`src/rtl/debounce_pulse_if.sv`:
```
// Button-side signal bundle for the debounce stage: raw button in,
// accepted-press pulse and debounced level out.
interface debounce_pulse_if;
    logic btn_in;
    logic tick_out;
    logic level_out;

    modport master (
        output btn_in,
        input  tick_out,
        input  level_out
    );

    modport slave (
        input  btn_in,
        output tick_out,
        output level_out
    );
endinterface

```
`src/rtl/debounce_pulse.sv`:
```
// Synchronises and debounces a raw push-button, exporting the stable level
// and a one-cycle tick per accepted press (never on release).
module debounce_pulse #(
    parameter int STABLE_CYCLES = 16,
    parameter int CNT_W         = 5
) (
    input  logic             clk,
    input  logic             rst,
    debounce_pulse_if.slave  bus
);

    typedef enum logic [1:0] {
        S_LOW,
        S_WAIT_HIGH,
        S_HIGH,
        S_WAIT_LOW
    } state_e;

    localparam logic [CNT_W-1:0] CNT_LAST = CNT_W'(STABLE_CYCLES - 1);

    logic             s1_q;
    logic             s2_q;
    state_e           state_q, state_d;
    logic [CNT_W-1:0] cnt_q,   cnt_d;
    logic             tick_q,  tick_d;
    logic             level_q, level_d;

    always_ff @(posedge clk or posedge rst) begin
        if (rst) begin
            s1_q <= 1'b0;
            s2_q <= 1'b0;
        end else begin
            s1_q <= bus.btn_in;
            s2_q <= s1_q;
        end
    end

    always_ff @(posedge clk or posedge rst) begin
        if (rst) begin
            state_q <= S_LOW;
            cnt_q   <= '0;
            tick_q  <= 1'b0;
            level_q <= 1'b0;
        end else begin
            state_q <= state_d;
            cnt_q   <= cnt_d;
            tick_q  <= tick_d;
            level_q <= level_d;
        end
    end

    // A reversal of the sample always wins over counter completion, so a level
    // is only accepted if it still holds on the final counted cycle.
    always_comb begin
        state_d = state_q;
        cnt_d   = cnt_q;
        tick_d  = 1'b0;
        case (state_q)
            S_LOW: begin
                if (s2_q) begin
                    state_d = S_WAIT_HIGH;
                    cnt_d   = '0;
                end
            end
            S_WAIT_HIGH: begin
                if (!s2_q) begin
                    state_d = S_LOW;
                end else if (cnt_q == CNT_LAST) begin
                    state_d = S_HIGH;
                    tick_d  = 1'b1;
                end else begin
                    cnt_d = cnt_q + CNT_W'(1);
                end
            end
            S_HIGH: begin
                if (!s2_q) begin
                    state_d = S_WAIT_LOW;
                    cnt_d   = '0;
                end
            end
            S_WAIT_LOW: begin
                if (s2_q) begin
                    state_d = S_HIGH;
                end else if (cnt_q == CNT_LAST) begin
                    state_d = S_LOW;
                end else begin
                    cnt_d = cnt_q + CNT_W'(1);
                end
            end
            default: state_d = S_LOW;
        endcase
        level_d = (state_d == S_HIGH) || (state_d == S_WAIT_LOW);
    end

    assign bus.tick_out  = tick_q;
    assign bus.level_out = level_q;

endmodule
```
`src/flat_wrapper.sv`:
```
// flat-port wrapper written by rule: the top's interface ports become plain ports
module debounce_pulse_flat 
#(
    parameter int STABLE_CYCLES = 16,
    parameter int CNT_W         = 5
)
  (clk, rst, bus_btn_in, bus_tick_out, bus_level_out);
  debounce_pulse_if bus_i ();
  input  logic clk;
  input  logic rst;
  input wire logic [$bits(bus_i.btn_in)-1:0] bus_btn_in;
  output wire logic [$bits(bus_i.tick_out)-1:0] bus_tick_out;
  output wire logic [$bits(bus_i.level_out)-1:0] bus_level_out;
  assign bus_i.btn_in = bus_btn_in;
  assign bus_tick_out = bus_i.tick_out;
  assign bus_level_out = bus_i.level_out;
  debounce_pulse #(.STABLE_CYCLES(STABLE_CYCLES), .CNT_W(CNT_W)) u_core (.clk(clk), .rst(rst), .bus(bus_i));
endmodule
```
`config.mk`:
```
export PLATFORM = ihp-sg13g2
export DESIGN_NAME = debounce_pulse_flat
export DESIGN_NICKNAME = d
export VERILOG_FILES = /design/src/rtl/debounce_pulse_if.sv /design/src/rtl/debounce_pulse.sv /design/src/flat_wrapper.sv
export SDC_FILE = /design/constraint.sdc
export NUM_CORES = 1
export LEC_CHECK = 0
export BUFFER_PORTS_ARGS = -buffer_cell sg13g2_buf_2
export CAP_MARGIN = 20
export CORE_AREA = 17 17 80 83
export CTS_CLUSTER_DIAMETER = 150
export CTS_CLUSTER_SIZE = 7
export DETAILED_ROUTE_END_ITERATION = 6
export DIE_AREA = 0 0 97 100
export PLACE_DENSITY = 0.35
export SLEW_MARGIN = 20
export SYNTH_ARGS = -nofsm -noshare
export SYNTH_HDL_FRONTEND = slang
export SYNTH_SLANG_ARGS = --single-unit
```
`constraint.sdc`:
```
create_clock -name clk -period 1.4 [get_ports clk]
set_input_delay 0.21 -clock clk [delete_from_list [all_inputs] [get_ports clk]]
set_output_delay 0.21 -clock clk [all_outputs]
set_load 0.1 [all_outputs]
```
==> flow_summary.ini <==
[status]
status = finished, final reports clean

[drt]
drt-initial-drc-count = 18
drtPass1Iterations = 4
route.detailed.drc = 0
route.final.wire_length_um = 1090
route.detailed.vias_per_inst = 6.45
vias = 316
detail-route-antenna-nets = 0
avgRoutedWirePerCell_um = 22.2

[worst_hold_path]
hold_class = input pin to flip-flop
timing.hold.worst.start = bus_btn_in
worst_hold_path.endpoint = u_core.s1_q
hold-path-cell-count = 1

[yosys]
syn-num-nets = 44
synthesis.area_per_instance_um2 = 18.7
syn_area_um2 = 766
synth_cells = 41
synthDistinctLibCells = 16
number_of_storage_elements_in_the_synthesis_netlist = 10
synth_seq_area_share_pct = 64.0
yosys_warnings = 1

[floorplanning]
well_tap_count = 0
fp-row-count = 16
floorplan.core_area_um2 = 3770
height_of_the_die_um = 100
effective_utilization_at_floorplan_pct = 20.3
die_footprint_um2 = 9700
boundary_pins = 5
die_x_um = 97

[cts]
clock_path_buffers = 2
clock_root_cell = sg13g2_buf_2
worst_skew_pair.late_latency_ns = 0.16
post_cts_hold_buffer_count = 0
cts.htree.levels = 1
numCtsBuffers = 3
cts.clk_slew.worst_paths_ns = 0.06
cts_repair_resize_count = 0
numClockSinks = 10
post-cts-setup-buffer-count = 0
tritoncts = built

[timing]
fin_tns_setup_ns = 0
finalHoldViolCount = 0
grt_setup_unrepaired = false
worst_clock_skew_ns = 0.000119
post-route-period-util_pct = 64.7
timing.hold.ws_ns = 0.131
final-max-slew-violation-count = 0
setup_viols_final = 0
final.min_clock_period_ns = 0.906
max_slew.worst_pin.slew_ns = 0.237
fanout_violations = 0
timing.fmax_ghz = 1.10
timing.slew.headroom_pct = 90.5

[global_route]
number_of_antenna_violations_at_the_first_check_in_global_routing = 0
largest_net_degree_at_the_start_of_global_routing = 8
gr-usage-all-layers_pct = 1.93
globalRouteOverflowTotal = 0
grt_pass1_wl_um = 1890
grt_pass1_vias = 343

[setup_path]
cp_data_required_time_ns = 1.43
worst_flop_to_flop_path_endpoint = u_core.bus.level_out
worst-path-max-fanout = 7
startpoint_type = flip-flop
timing_worst_setup_path_type = flip-flop to flip-flop
crit_start = u_core.cnt_q[0]
crit_path_end_kind = flip-flop
reg2reg_slack_ns = 0.49
timing.critical_path.arrival_ns = 0.93
rr_startpoint = u_core.cnt_q[0]
worstRegToRegCells = 3

[final_layout]
drive_gt1_share_pct = 14.3
area_growth_pct = 9.24
fillCellCount = 271
nets_final = 54
n_antenna_cell = 0
final_common_cell = sg13g2_dfrbpq_1
layout_common_cells = sg13g2_dfrbpq_1 (10), sg13g2_buf_2 (7), sg13g2_inv_1 (5)

[placement]
globalplace.congestion = 0.457
place_hpwl_um = 818
portBuffers = 4

[job]
total_of_max_cap_violations = 0

[power_and_ir_drop]
powerDensity_nw_per_um2 = 636
leak_pwr_nw = 185
vdd_ir_drop_max_v = 0.00180
-- routing by layer --
metal | vias to the layer above | wire length (um) | track usage (%)
Metal1 | 161 | - | -
Metal4 | 0 | 13 | 0
Metal5 | - | 0 | 0
Metal3 | 4 | 583 | 3.57
Metal2 | 151 | 492 | 4.21
-- final cells by class --
cell class | count | area, um2 | share of cell area, %
clock buffers | 3 | 27.2 | 3.25
inverters | 5 | 27.2 | 3.25
multi-input cells | 26 | 249 | 29.7
flip-flops and latches | 10 | 490 | 58.6
repair buffers | 5 | 43.5 | 5.21
-- report_power, final --
part / internal (W) / total, W / switching (W)
registers: 0.000397 / 0.000406 / 0.00000827
logic: 0.0000103 / 0.0000238 / 0.0000135
clock network: 0.0000427 / 0.000103 / 0.0000599
total: 0.000450 / 0.000532 / 0.0000817
-- flip-flops by register name, indices dropped and copies added, names as in the netlist --
signal and count:
u_core.bus.level_out 1, u_core.bus.tick_out 1, u_core.cnt_q 5, u_core.s1_q 1, u_core.s2_q 1, u_core.state_q 1
-- worst max-delay path, cell delays in order, from the launching register on --
cell	delay [ns]
sg13g2_dfrbpq_1	0.24
sg13g2_and3_1	0.17
sg13g2_nand3_1	0.23
sg13g2_o21ai_1	0.14
-- Yosys cell counts --
| master | n | area, um2 |
|---|---|---|
| sg13g2_and2_1 | 1 | 9.07 |
| sg13g2_a21oi_1 | 4 | 36.3 |
| sg13g2_nor2_1 | 3 | 21.8 |
| sg13g2_nand3b_1 | 1 | 12.7 |
| sg13g2_dfrbpq_1 | 10 | 490 |
| sg13g2_and3_1 | 1 | 12.7 |
| sg13g2_nor3_1 | 1 | 9.07 |
| sg13g2_inv_1 | 5 | 27.2 |
| sg13g2_nand3_1 | 4 | 36.3 |
| sg13g2_xor2_1 | 1 | 14.5 |
| sg13g2_xnor2_1 | 1 | 14.5 |
| sg13g2_nand2_1 | 3 | 21.8 |
| sg13g2_nand4_1 | 1 | 10.9 |
| sg13g2_o21ai_1 | 3 | 27.2 |
| sg13g2_a21o_1 | 1 | 12.7 |
| sg13g2_nor2b_1 | 1 | 9.07 |
-- stage by stage --
step	util (%)	worst slack (ns)	area (um2)	power (W)	std cells
CTS	22.2	0.486	836	0.000537	49
floorplan	-	0.298	766	0.000427	41
global placement	21.4	0.529	809	0.000437	46
detailed placement	21.4	0.499	809	0.000436	46
global route	22.2	0.413	836	0.000558	49
finish	22.2	0.494	836	0.000532	49
-- worst max-delay path by stage --
stage                           end  slack [ns]  cells after the start
2_1_floorplan       u_core.cnt_q[2]        0.30                      4
3_3_place_gp   u_core.bus.level_out        0.53                      3
3_5_place_dp   u_core.bus.level_out        0.50                      3
4_1_cts        u_core.bus.level_out        0.49                      3
5_1_grt        u_core.bus.level_out        0.41                      3
6_report       u_core.bus.level_out        0.49                      3
-- kinds of logic (layout without fill, tap and decap cells) --
family | count (synthesis) | in the layout | synth area share (%)
buf+inv | 5 | 13 | 3.55
xor+xnor | 2 | 2 | 3.79
simple gates | 16 | 16 | 18.7
compound gates | 8 | 8 | 9.95
flops | 10 | 10 | 64.0
(Power assumes the default switching activity.)
